**src/rtl/instr_issue_if.sv**
```systemverilog
// Host-to-buffer handshake and buffer-to-core issue signals for instr_issue_ctrl.
interface instr_issue_if #(
   parameter int unsigned DATA_WIDTH = 32
);
   logic                  host_valid;
   logic [DATA_WIDTH-1:0] host_instr;
   logic                  host_ready;
   logic [DATA_WIDTH-1:0] core_instr;
   logic                  core_issue;

   modport master (
      output host_valid, host_instr,
      input  host_ready, core_instr, core_issue
   );

   modport slave (
      input  host_valid, host_instr,
      output host_ready, core_instr, core_issue
   );
endinterface

```
**src/rtl/instr_issue_ctrl.sv**
```systemverilog
// Buffers host instruction words and issues them to a core one per cycle,
// dropping illegal opcodes, with IDLE/RUN/DRAIN/HALT sequencing.
module instr_issue_ctrl #(
   parameter int unsigned          DATA_WIDTH = 32,
   parameter int unsigned          DEPTH      = 4,
   parameter logic [DATA_WIDTH-1:0] NOP_INSTR = DATA_WIDTH'(32'h0000_0013)
) (
   input  logic         clk,
   input  logic         arst_n,
   input  logic         start,
   input  logic         halt_req,
   instr_issue_if.slave bus,
   output logic         busy,
   output logic [15:0]  issue_count,
   output logic         err_opcode
);

   localparam int unsigned PTR_W = (DEPTH > 1) ? $clog2(DEPTH) : 1;
   localparam int unsigned CNT_W = PTR_W + 1;

   typedef enum logic [1:0] {S_IDLE, S_RUN, S_DRAIN, S_HALT} state_t;

   state_t                r_state;
   state_t                w_state_nxt;
   logic [DATA_WIDTH-1:0] r_mem [DEPTH];
   logic [PTR_W-1:0]      r_wptr;
   logic [PTR_W-1:0]      r_rptr;
   logic [CNT_W-1:0]      r_count;
   logic [DATA_WIDTH-1:0] r_core_instr;
   logic                  r_core_issue;
   logic [15:0]           r_issue_count;
   logic                  r_err_opcode;

   logic                  w_full;
   logic                  w_empty;
   logic                  w_ready;
   logic                  w_push;
   logic                  w_pop;
   logic                  w_legal;
   logic                  w_clr_cnt;
   logic [DATA_WIDTH-1:0] w_head;

   assign w_full  = (r_count == CNT_W'(DEPTH));
   assign w_empty = (r_count == '0);
   assign w_ready = !w_full && ((r_state == S_IDLE) || (r_state == S_RUN));
   assign w_push  = bus.host_valid && w_ready;
   assign w_pop   = !w_empty && ((r_state == S_RUN) || (r_state == S_DRAIN));
   assign w_head  = r_mem[r_rptr];

   // Opcode whitelist: addi, add, beq, jal.
   always_comb begin
      w_legal = 1'b0;
      case (w_head[6:0])
         7'b0010011, 7'b0110011, 7'b1100011, 7'b1101111: w_legal = 1'b1;
         default:                                         w_legal = 1'b0;
      endcase
   end

   always_ff @(posedge clk) begin
      if (!arst_n) r_state <= S_IDLE;
      else         r_state <= w_state_nxt;
   end

   always_comb begin
      w_state_nxt = r_state;
      w_clr_cnt   = 1'b0;
      case (r_state)
         S_IDLE: begin
            if (halt_req)   w_state_nxt = S_HALT;
            else if (start) w_state_nxt = S_RUN;
         end
         S_RUN: begin
            if (halt_req) w_state_nxt = S_DRAIN;
         end
         S_DRAIN: begin
            if (w_empty) w_state_nxt = S_HALT;
         end
         S_HALT: begin
            if (start) begin
               w_state_nxt = S_IDLE;
               w_clr_cnt   = 1'b1;
            end
         end
         default: w_state_nxt = S_IDLE;
      endcase
   end

   // Storage array carries no reset; occupancy and pointers define validity.
   always_ff @(posedge clk) begin
      if (w_push) r_mem[r_wptr] <= bus.host_instr;
   end

   always_ff @(posedge clk) begin
      if (!arst_n) begin
         r_wptr  <= '0;
         r_rptr  <= '0;
         r_count <= '0;
      end else begin
         if (w_push) r_wptr <= r_wptr + PTR_W'(1);
         if (w_pop)  r_rptr <= r_rptr + PTR_W'(1);
         case ({w_push, w_pop})
            2'b10:   r_count <= r_count + CNT_W'(1);
            2'b01:   r_count <= r_count - CNT_W'(1);
            default: r_count <= r_count;
         endcase
      end
   end

   // Issue stage: one-cycle latency from pop to core_instr/core_issue.
   always_ff @(posedge clk) begin
      if (!arst_n) begin
         r_core_instr  <= NOP_INSTR;
         r_core_issue  <= 1'b0;
         r_issue_count <= '0;
         r_err_opcode  <= 1'b0;
      end else begin
         r_core_instr <= (w_pop && w_legal) ? w_head : NOP_INSTR;
         r_core_issue <= w_pop && w_legal;
         if (w_pop && !w_legal) r_err_opcode <= 1'b1;
         if (w_clr_cnt)
            r_issue_count <= '0;
         else if (w_pop && w_legal && (r_issue_count != 16'hFFFF))
            r_issue_count <= r_issue_count + 16'd1;
      end
   end

   assign bus.host_ready = w_ready;
   assign bus.core_instr = r_core_instr;
   assign bus.core_issue = r_core_issue;
   assign busy           = (r_state == S_RUN) || (r_state == S_DRAIN);
   assign issue_count    = r_issue_count;
   assign err_opcode     = r_err_opcode;

endmodule

```
**src/flat_wrapper.sv**
```systemverilog
// flat-port wrapper written by rule: the top's interface ports become plain ports
module instr_issue_ctrl_flat 
#(
   parameter int unsigned          DATA_WIDTH = 32,
   parameter int unsigned          DEPTH      = 4,
   parameter logic [DATA_WIDTH-1:0] NOP_INSTR = DATA_WIDTH'(32'h0000_0013)
)
  (clk, arst_n, start, halt_req, busy, issue_count, err_opcode, bus_host_valid, bus_host_instr, bus_host_ready, bus_core_instr, bus_core_issue);
  instr_issue_if #(.DATA_WIDTH(DATA_WIDTH)) bus_i ();
  input  logic clk;
  input  logic arst_n;
  input  logic start;
  input  logic halt_req;
  output logic busy;
  output logic [15:0] issue_count;
  output logic err_opcode;
  input wire logic [$bits(bus_i.host_valid)-1:0] bus_host_valid;
  input wire logic [$bits(bus_i.host_instr)-1:0] bus_host_instr;
  output wire logic [$bits(bus_i.host_ready)-1:0] bus_host_ready;
  output wire logic [$bits(bus_i.core_instr)-1:0] bus_core_instr;
  output wire logic [$bits(bus_i.core_issue)-1:0] bus_core_issue;
  assign bus_i.host_valid = bus_host_valid;
  assign bus_i.host_instr = bus_host_instr;
  assign bus_host_ready = bus_i.host_ready;
  assign bus_core_instr = bus_i.core_instr;
  assign bus_core_issue = bus_i.core_issue;
  instr_issue_ctrl #(.DATA_WIDTH(DATA_WIDTH), .DEPTH(DEPTH), .NOP_INSTR(NOP_INSTR)) u_core (.clk(clk), .arst_n(arst_n), .start(start), .halt_req(halt_req), .bus(bus_i), .busy(busy), .issue_count(issue_count), .err_opcode(err_opcode));
endmodule
```
**config.mk**
```make
export PLATFORM = ihp-sg13g2
export DESIGN_NAME = instr_issue_ctrl_flat
export DESIGN_NICKNAME = d
export VERILOG_FILES = /design/src/rtl/instr_issue_if.sv /design/src/rtl/instr_issue_ctrl.sv /design/src/flat_wrapper.sv
export SDC_FILE = /design/constraint.sdc
export NUM_CORES = 1
export LEC_CHECK = 0
export ABC_AREA = 0
export ABC_CLOCK_PERIOD_IN_PS = 2200
export BUFFER_PORTS_ARGS = -buffer_cell sg13g2_buf_1
export CAP_MARGIN = 20
export CORE_ASPECT_RATIO = 0.6
export CORE_MARGIN = 20
export CORE_UTILIZATION = 50
export DETAILED_ROUTE_END_ITERATION = 10
export PLACE_DENSITY = 0.72
export SLEW_MARGIN = 10
export SYNTH_ARGS = -nofsm -noshare
export SYNTH_HDL_FRONTEND = slang
export SYNTH_SLANG_ARGS = --single-unit
export TNS_END_PERCENT = 100
```
**constraint.sdc**
```tcl
create_clock -name clk -period 2.2 [get_ports clk]
set_clock_uncertainty 0.15 [all_clocks]
set_input_delay 0.44 -clock clk [delete_from_list [all_inputs] [get_ports clk]]
set_output_delay 0.44 -clock clk [all_outputs]
set_load 0.005 [all_outputs]
```
==> results of run 1 <==
==> cell families after synthesis <==
group / count (synthesis)
flip-flops: 189
AND/OR/NAND/NOR: 115
buffers and inverters: 46
multiplexers: 162
XOR/XNOR: 18
AO/OA/AOI/OAI: 20
other: 1
==> path summary, 6_finish.rpt <==
kind                                          start                         to  slack, ns  depth (start not counted)
worst max register to register                 flop  u_core.bus.core_instr[12]       0.17                          8
worst min-delay path                       halt_req          u_core.r_state[1]       0.13                          3
worst max-delay path                           flop  u_core.bus.core_instr[12]       0.17                          8
worst min register to register  u_core.r_mem[3][22]        u_core.r_mem[3][22]       0.16                          1
==> worst max-delay path, stage by stage (launching register included) <==
cell and delay (ns):
dfrbpq_1 0.35, mux4_1 0.34, o21ai_1 0.11, and4_2 0.25, and2_1 0.14, and2_1 0.19, buf_2 0.16, buf_2 0.13
and2_1 0.10
==> flip-flops by register name, summed over array words and instances (netlist names), named ones only <==
name	cells
u_core.r_mem	128
u_core.bus.core_instr	32
u_core.issue_count	16
u_core.r_count	3
u_core.r_rptr	2
u_core.r_state	2
u_core.r_wptr	2
u_core.bus.core_issue	1
u_core.err_opcode	1
==> per-stage QoR <==
| stage | instance area, µm² | total power [mW] | std cells | util [%] | hold slack (ns) |
|---|---|---|---|---|---|
| 3_3_place_gp | 16700 | 7.62 | 829 | 58.5 | 0.158 |
| 4_1_cts | 18300 | 10.9 | 881 | 63.8 | 0.111 |
| 6_report | 18300 | 10.9 | 882 | 63.9 | 0.128 |
| 2_1_floorplan | 16300 | 7.41 | 741 | - | 0.148 |
| 3_5_place_dp | 16700 | 7.68 | 829 | 58.5 | 0.160 |
| 5_1_grt | 18300 | 11.2 | 882 | 63.9 | 0.124 |
==> final cells by class <==
| class | count | area (µm²) | share of cell area (%) |
|---|---|---|---|
| repair buffers | 125 | 987 | 5.40 |
| tie cells | 191 | 1390 | 7.58 |
| clock buffers | 49 | 1500 | 8.23 |
| multi-input cells | 315 | 5070 | 27.8 |
| clock inverters | 3 | 16.3 | 0.0893 |
| flip-flops and latches | 189 | 9260 | 50.6 |
| inverters | 10 | 54.4 | 0.298 |
==> power groups by stage <==
stage / Clock, mW / Combinational, mW / Sequential [mW]
after floorplan: 0 / 1.34 / 6.07
after global placement: 0 / 1.44 / 6.18
after global routing: 3.38 / 1.60 / 6.23
after CTS: 3.24 / 1.49 / 6.17
final: 3.21 / 1.48 / 6.17
after detailed placement: 0 / 1.47 / 6.21
==> cell usage in the layout (no fill, tap or decap) <==
cell and n:
a21o_1 2, a21oi_1 10, a221oi_1 1, and2_1 46, and3_1 2, and4_1 3
and4_2 1, buf_1 112, buf_16 16, buf_2 6, buf_4 5, buf_8 35
dfrbpq_1 189, inv_1 13, mux2_1 131, mux4_1 31, nand2_1 11, nand2b_1 2
nand3_1 7, nand3b_1 1, nand4_1 12, nor2_1 22, nor2b_1 1, nor3_1 1
nor3_2 1, o21ai_1 7, or2_1 1, or3_1 4, tiehi 191, xnor2_1 9
xor2_1 9
==> layer usage <==
layer | track usage (%) | up-vias | wire length [µm]
Metal1 | - | 2620 | -
Metal2 | 18.1 | 2203 | 13800
Metal3 | 11.8 | 32 | 10900
Metal4 | 0.0189 | 0 | 87
Metal5 | 0 | - | 0
==> results.ini, run 1 <==
[sta]
tns_ns=0
fin_ws_ns=0.169
post-route-period-util_pct=92.3
slew_viol_final=0
setup_viol=0
tightest_slew_ns=0.453
maxSlewHeadroom_pct=81.9
rsz0062_at_grt=no
fanout_violations=1
clock.fmax_mhz=492
hold_violations=0
min_period_ns=2.03

[drt]
firstDrtPassIters=4
wl_per_cell_um=28.1
drt_iter0_drc=154
wirelength_um=24800
viasPerCell=5.50
vias=4855
final_antenna_net_count=0
drc=0

[synth]
synth_area_leader_cell=dfrbpq_1
synth_xor_area_share_pct=1.75
netlist_area_um2=14900
synth_compound_area_share_pct=1.30
yosysTopAreaCellShare_pct=62.1
synthSimpleGateAreaFrac_pct=7.12
synth_comb_area_leader=multiplexers
synth_warnings=1
synth_top_flop_cell=dfrbpq_1
synth_common_cells=dfrbpq_1 (189), mux2_1 (131), and2_1 (46)
seq_area_frac_synth_pct=62.1
synthCells=551
synth_area_leaders=dfrbpq_1 (62%), mux2_1 (16%), mux4_1 (7.9%)
synth-seq-cells=189
synth_cell_types=31
yosysMostFrequentCell=dfrbpq_1
synthMuxAreaShare_pct=23.9
synth.avg_cell_area_um2=27.1

[global_route]
grt_usage_pct=7.32
antenna_found_initial=0
grt_start_max_net_pins=17
grt_overflow=0
grt_pass1_wl_um=38700
grt_pass1_vias=5403

[power]
p_sw_share_pct=17.5
pwr-share-clk_pct=29.6
power_density_nw_per_um2=594
comb_power_share_pct=13.6
internal_power_mw=8.96
p_sw_mw=1.90
p_leak_nw=780
ir_worst_vdd_v=0.00707
pwr-share-seq_pct=56.8

[die]
die_width_um=263
io_pins=89
rows=34
die_y_um=174
start_util_pct=52.1
core_um2=28600
dieArea_um2=45700
nWellTaps=0

[finish]
nFillCells=1294
final_layout_size_suffix_gt1_share_pct=7.26
final_net_count=918
area_delta_synth_final_pct=22.6
num_antenna_cells=0

[critical_path]
start_kind=flop
cp-end-kind=flop
cp_max_fo=8
cp.required_ns=2.30
cp_data_arrival_time_ns=2.14
worstSetupPathType=flop to flop

[placed_design]
place_congestion=0.487
dp_hpwl_um=18700
post-place-ws_ns=0.0915
port_buffers=88

[clock_tree]
cts_buffer_depth=3
insertion_delay_ns=0.37
cts_root_buf=buf_8
cts_setup_buffers=0
clock-sinks=189
clk_pin_slew_ns=0.03
cts_resized=0
ctsHoldBuffers=0
htreeDepth=5
cts_made_buffers=49
cts_tree=built

[job]
drv_cap=0

[outcome]
violations=max-fanout violations
status=finished, violations left

[worst_hold_path]
hold_class=input port to flop

Note: power is estimated with default switching activity, not from simulation.
==> run 2: changes to the inputs <==
GPL_TIMING_DRIVEN = 0   (was default)
==> results.ini, run 2 (synthesis gave the netlist of run 1 again) <==
[sta]
whs_ns=0.121  ; was 0.128 ns
fanout_violations=1  ; unchanged
rsz0062_at_grt=no  ; unchanged
clock.fmax_mhz=482  ; was 492 MHz
hold_violations=0  ; unchanged
post-route-period-util_pct=94.3  ; was 92.3%
slew_viol_final=0  ; unchanged
maxSlewHeadroom_pct=83.0  ; was 81.9%
fin_ws_ns=0.124  ; was 0.169 ns
tightest_slew_ns=0.427  ; was 0.453 ns
setup_viol=0  ; unchanged
min_period_ns=2.08  ; was 2.03 ns

[clock_tree]
cts_root_buf=buf_8  ; unchanged
cts_made_buffers=49  ; unchanged
cts_tree=built  ; unchanged
clock-sinks=189  ; unchanged
ctsHoldBuffers=0  ; unchanged
htreeDepth=5  ; unchanged
insertion_delay_ns=0.37  ; about the same
clk_pin_slew_ns=0.03  ; about the same
cts_buffer_depth=3  ; unchanged

[power]
p_sw_share_pct=17.7  ; was 17.5%
internal_power_mw=9.07  ; was 8.96 mW
ir_worst_vdd_v=0.00530  ; was 0.00707 V
p_leak_nw=764  ; was 780 nW
pwr-share-seq_pct=55.8  ; was 56.8%
power_density_nw_per_um2=590  ; was 594 nW/µm²
comb_power_share_pct=15.0  ; was 13.6%
p_sw_mw=1.95  ; was 1.90 mW
pwr-share-clk_pct=29.2  ; was 29.6%

[job]
drv_cap=0  ; unchanged

[critical_path]
cp_data_arrival_time_ns=2.18  ; was 2.14 ns
start_kind=flop  ; unchanged
cp-end-kind=flop  ; unchanged
worstSetupPathType=flop to flop  ; unchanged
cp_max_fo=8  ; unchanged
cp.required_ns=2.30  ; about the same

[die]
rows=34  ; unchanged
dieArea_um2=45700  ; unchanged
core_um2=28600  ; unchanged
die_y_um=174  ; unchanged
start_util_pct=52.1  ; unchanged
nWellTaps=0  ; unchanged
die_width_um=263  ; unchanged
io_pins=89  ; unchanged

[drt]
route.metal3.wl_um=12100  ; was 10900 µm
wl_metal2_um=14100  ; was 13800 µm
wirelength_um=26400  ; was 24800 µm
final_antenna_net_count=0  ; unchanged
drt_iter0_drc=158  ; was 154
viasPerCell=5.41  ; was 5.50
wl_per_cell_um=29.1  ; was 28.1 µm
metal4_length_um=206  ; was 87 µm
firstDrtPassIters=4  ; unchanged
vias=4913  ; was 4855
drc=0  ; unchanged

[finish]
final_cell_mix=tiehi (191), dfrbpq_1 (189), mux2_1 (131)  ; unchanged
largest-register=u_core.r_mem  ; unchanged
final_area_um2=18700  ; was 18300 µm²
final_net_count=944  ; was 918
area_delta_synth_final_pct=25.2  ; was 22.6%
num_antenna_cells=0  ; unchanged
nFillCells=1262  ; was 1294
largest_reg_flops=128  ; unchanged
final_common_cell=tiehi  ; unchanged
final_layout_size_suffix_gt1_share_pct=8.81  ; was 7.26%

[global_route]
grt_pass1_vias=5516  ; was 5403
grt_pass1_wl_um=40600  ; was 38700 µm
grt_usage_pct=7.71  ; was 7.32%
grt_start_max_net_pins=17  ; unchanged
grt_overflow=0  ; unchanged
antenna_found_initial=0  ; unchanged

[worst_hold_path]
hold_class=input port to flop  ; unchanged

[placed_design]
dpl_cell_area_um2=17100  ; was 16700 µm²
port_buffers=87  ; was 88
dp_hpwl_um=20400  ; was 18700 µm
post-place-ws_ns=-0.256  ; was 0.0915 ns
place_congestion=0.487  ; about the same

[outcome]
status=finished, violations left  ; unchanged
violations=max-fanout violations  ; unchanged

## run 2: cell count changes in the layout (fill, tap and decap cells not counted), sizes merged
cell	previous run	this run
buf	174	200
## run 2: path summary, 6_finish.rpt
path / startpoint / to / slack [ns] / cells after the start
worst min register to register: u_core.r_mem[0][0] / u_core.r_mem[0][0] / 0.16 / 1
worst max register to register: flop / u_core.bus.core_instr[20] / 0.12 / 12
worst min-delay path: halt_req / u_core.r_state[1] / 0.12 / 3
worst max-delay path: flop / u_core.bus.core_instr[20] / 0.12 / 12
## run 2: routing by layer
layer / vias to the layer above / part of all wire [%] / global-route usage, %
Metal5: - / 0 / 0
Metal4: 0 / 0.78 / 0
Metal3: 27 / 46 / 13.0
Metal2: 2216 / 53 / 18.4
Metal1: 2670 / - / -
## run 2: final cells by class
type	instances	area [µm²]	share of cell area, %
sequential	189	9260	49.6
multi-input combinational	315	5070	27.2
clock buffer	49	1500	8.06
tie	191	1390	7.42
timing repair buffer	115	858	4.60
buffer	36	519	2.78
inverter	10	54.4	0.292
clock inverter	3	16.3	0.0875
## run 2: power by group through the flow
stage,combinational [mW],sequential (mW),clock [mW]
3_5_place_dp,1.62,6.19,0
2_1_floorplan,1.34,6.07,0
3_3_place_gp,1.55,6.14,0
5_1_grt,1.77,6.21,3.37
6_report,1.65,6.15,3.22
4_1_cts,1.64,6.16,3.24
## run 2: through the flow
step	std cells	power (mW)	setup TNS (ns)	utilization, %
finish	908	11.0	0	65.2
global route	908	11.3	0	65.2
CTS	905	11.0	0	65.1
detailed placement	852	7.82	-5.80	59.7
global placement	828	7.69	0	59.1
floorplan	741	7.41	0	-
## run 2: repair_timing
item                                    4_1_cts  5_1_grt
setup buffers                                 1        3
gates resized for setup                       5        2
endpoints found under the setup margin       30       20
pin swaps                                     1        1
## run 2: worst max-delay path: stages (launching register included)
cell and delay, ns:
dfrbpq_1 0.22, buf_16 0.10, buf_16 0.07, buf_4 0.16, mux4_1 0.29, nand2_1 0.05, and4_2 0.21, and2_1 0.14
and2_1 0.11, buf_4 0.11, buf_8 0.09, buf_2 0.14, and2_1 0.12
==> run 3: changes to the inputs <==
CORE_UTILIZATION = 35   (was 50)
CTS_CLUSTER_SIZE = 4   (was default)
PLACE_DENSITY = default   (was 0.72)
==> results.ini, run 3 (synthesis gave the netlist of run 1 again) <==
[clock_tree]
cts_tree=built  ; unchanged
insertion_delay_ns=0.37  ; about the same
cts_made_buffers=49  ; unchanged
clk_pin_slew_ns=0.03  ; about the same
cts_buffer_depth=3  ; unchanged
htreeDepth=5  ; unchanged
cts_root_buf=buf_8  ; unchanged
ctsHoldBuffers=0  ; unchanged
clock-sinks=189  ; unchanged

[die]
nWellTaps=0  ; unchanged
dieArea_um2=61300  ; was 45700 µm²
die_y_um=200  ; was 174 µm
io_pins=89  ; unchanged
start_util_pct=36.2  ; was 52.1%
core_um2=41200  ; was 28600 µm²
rows=41  ; was 34
die_width_um=306  ; was 263 µm

[sta]
setup_viol=0  ; unchanged
slew_viol_final=0  ; unchanged
tightest_slew_ns=0.446  ; was 0.427 ns
min_period_ns=2.07  ; was 2.08 ns
post-route-period-util_pct=94.3  ; about the same
clock.fmax_mhz=482  ; about the same
fanout_violations=1  ; unchanged
rsz0062_at_grt=no  ; unchanged
maxSlewHeadroom_pct=82.2  ; was 83.0%
hold_violations=0  ; unchanged

[power]
pwr-share-clk_pct=29.4  ; was 29.2%
p_leak_nw=1540  ; was 764 nW
pwr-share-seq_pct=56.0  ; was 55.8%
comb_power_share_pct=14.6  ; was 15.0%
internal_power_mw=9.07  ; about the same
ir_worst_vdd_v=0.00811  ; was 0.00530 V
p_sw_mw=1.89  ; was 1.95 mW
p_sw_share_pct=17.3  ; was 17.7%
power_density_nw_per_um2=588  ; was 590 nW/µm²

[placed_design]
port_buffers=87  ; unchanged
dpl_cell_area_um2=17100  ; unchanged
dp_hpwl_um=19300  ; was 20400 µm
placed_cells=852  ; unchanged
place_congestion=0.495  ; was 0.487

[critical_path]
cp.required_ns=2.29  ; was 2.30 ns
cp-end-kind=flop  ; unchanged
worstSetupPathType=flop to flop  ; unchanged
start_kind=flop  ; unchanged
cp_max_fo=8  ; unchanged
cp_data_arrival_time_ns=2.17  ; was 2.18 ns

[drt]
viasPerCell=5.16  ; was 5.41
drc=0  ; unchanged
wirelength_um=25200  ; was 26400 µm
vias=4674  ; was 4913
final_antenna_net_count=0  ; unchanged
drt_iter0_drc=136  ; was 158
wl_per_cell_um=27.8  ; was 29.1 µm
firstDrtPassIters=4  ; unchanged

[global_route]
grt_pass1_vias=5306  ; was 5516
antenna_found_initial=0  ; unchanged
grt_pass1_wl_um=38100  ; was 40600 µm
grt_start_max_net_pins=17  ; unchanged
grt_usage_pct=5.55  ; was 7.71%
grt_overflow=0  ; unchanged

[finish]
finalNonFillerCells=905  ; was 908
final_util_pct=45.2  ; was 65.2%
final_layout_size_suffix_gt1_share_pct=8.73  ; was 8.81%
num_antenna_cells=0  ; unchanged
final_net_count=941  ; was 944
final_area_um2=18600  ; was 18700 µm²
area_delta_synth_final_pct=25.0  ; was 25.2%
final_common_cell=tiehi  ; unchanged
largest-register=u_core.r_mem  ; unchanged
largest_reg_flops=128  ; unchanged
final_cell_mix=tiehi (191), dfrbpq_1 (189), mux2_1 (131)  ; unchanged

[worst_hold_path]
hold_class=input port to flop  ; unchanged

[job]
drv_cap=0  ; unchanged

[outcome]
violations=max-fanout violations  ; unchanged
status=finished, violations left  ; unchanged

## run 3: through the flow
step	setup TNS, ns	power, mW	worst slack [ns]	hold slack (ns)
global route	0	11.4	0.00334	0.0951
finish	0	11.0	0.125	0.115
detailed placement	-7.98	7.79	-0.308	0.160
CTS	0	11.0	0.00483	0.0824
global placement	0	7.72	0.423	0.158
floorplan	0	7.41	0.575	0.148
## run 3: power groups by stage
stage          Clock, mW  Sequential (mW)  Combinational, mW
2_1_floorplan          0             6.07               1.34
3_3_place_gp           0             6.17               1.55
3_5_place_dp           0             6.19               1.60
4_1_cts             3.28             6.15               1.61
5_1_grt             3.43             6.20               1.73
6_report            3.22             6.13               1.60
## run 3: path summary, 6_finish.rpt
kind	start	to	slack, ns	cells past startpoint
min	halt_req	u_core.r_state[1]	0.12	3
max	flop	u_core.bus.core_instr[13]	0.13	12
max reg2reg	flop	u_core.bus.core_instr[13]	0.13	12
min reg2reg	u_core.r_mem[0][5]	u_core.r_mem[0][5]	0.16	1
## run 3: critical path, cell delays in order, from the launching register on
cell	delay, ns
dfrbpq_1	0.21
buf_16	0.10
buf_16	0.07
buf_4	0.16
mux4_1	0.28
nand2_1	0.06
and4_2	0.21
and2_1	0.14
and2_1	0.10
buf_4	0.11
buf_8	0.08
buf_2	0.14
and2_1	0.15
## run 3: cell type report
cell class	count	area, µm²
Buffer	36	519
Clock buffer	49	1500
Clock inverter	3	16.3
Fill cell	2344	22600
Inverter	10	54.4
Multi-Input combinational cell	315	5070
Sequential cell	189	9260
Tie cell	191	1390
Timing Repair Buffer	112	835
## run 3: layer usage
metal   track usage, %  vias up  wire length, µm
Metal5               0        -                0
Metal4               0        0               49
Metal3            10.2       20            12400
Metal2            12.2     2001            12800
Metal1               -     2653                -
## run 3: what timing repair did
item,CTS,global route
cloned,0,0
resized for setup,5,3
setup endpoints to repair,37,13
setup buffers,0,1
endpoints found under the hold margin,0,0
pin swaps,0,1
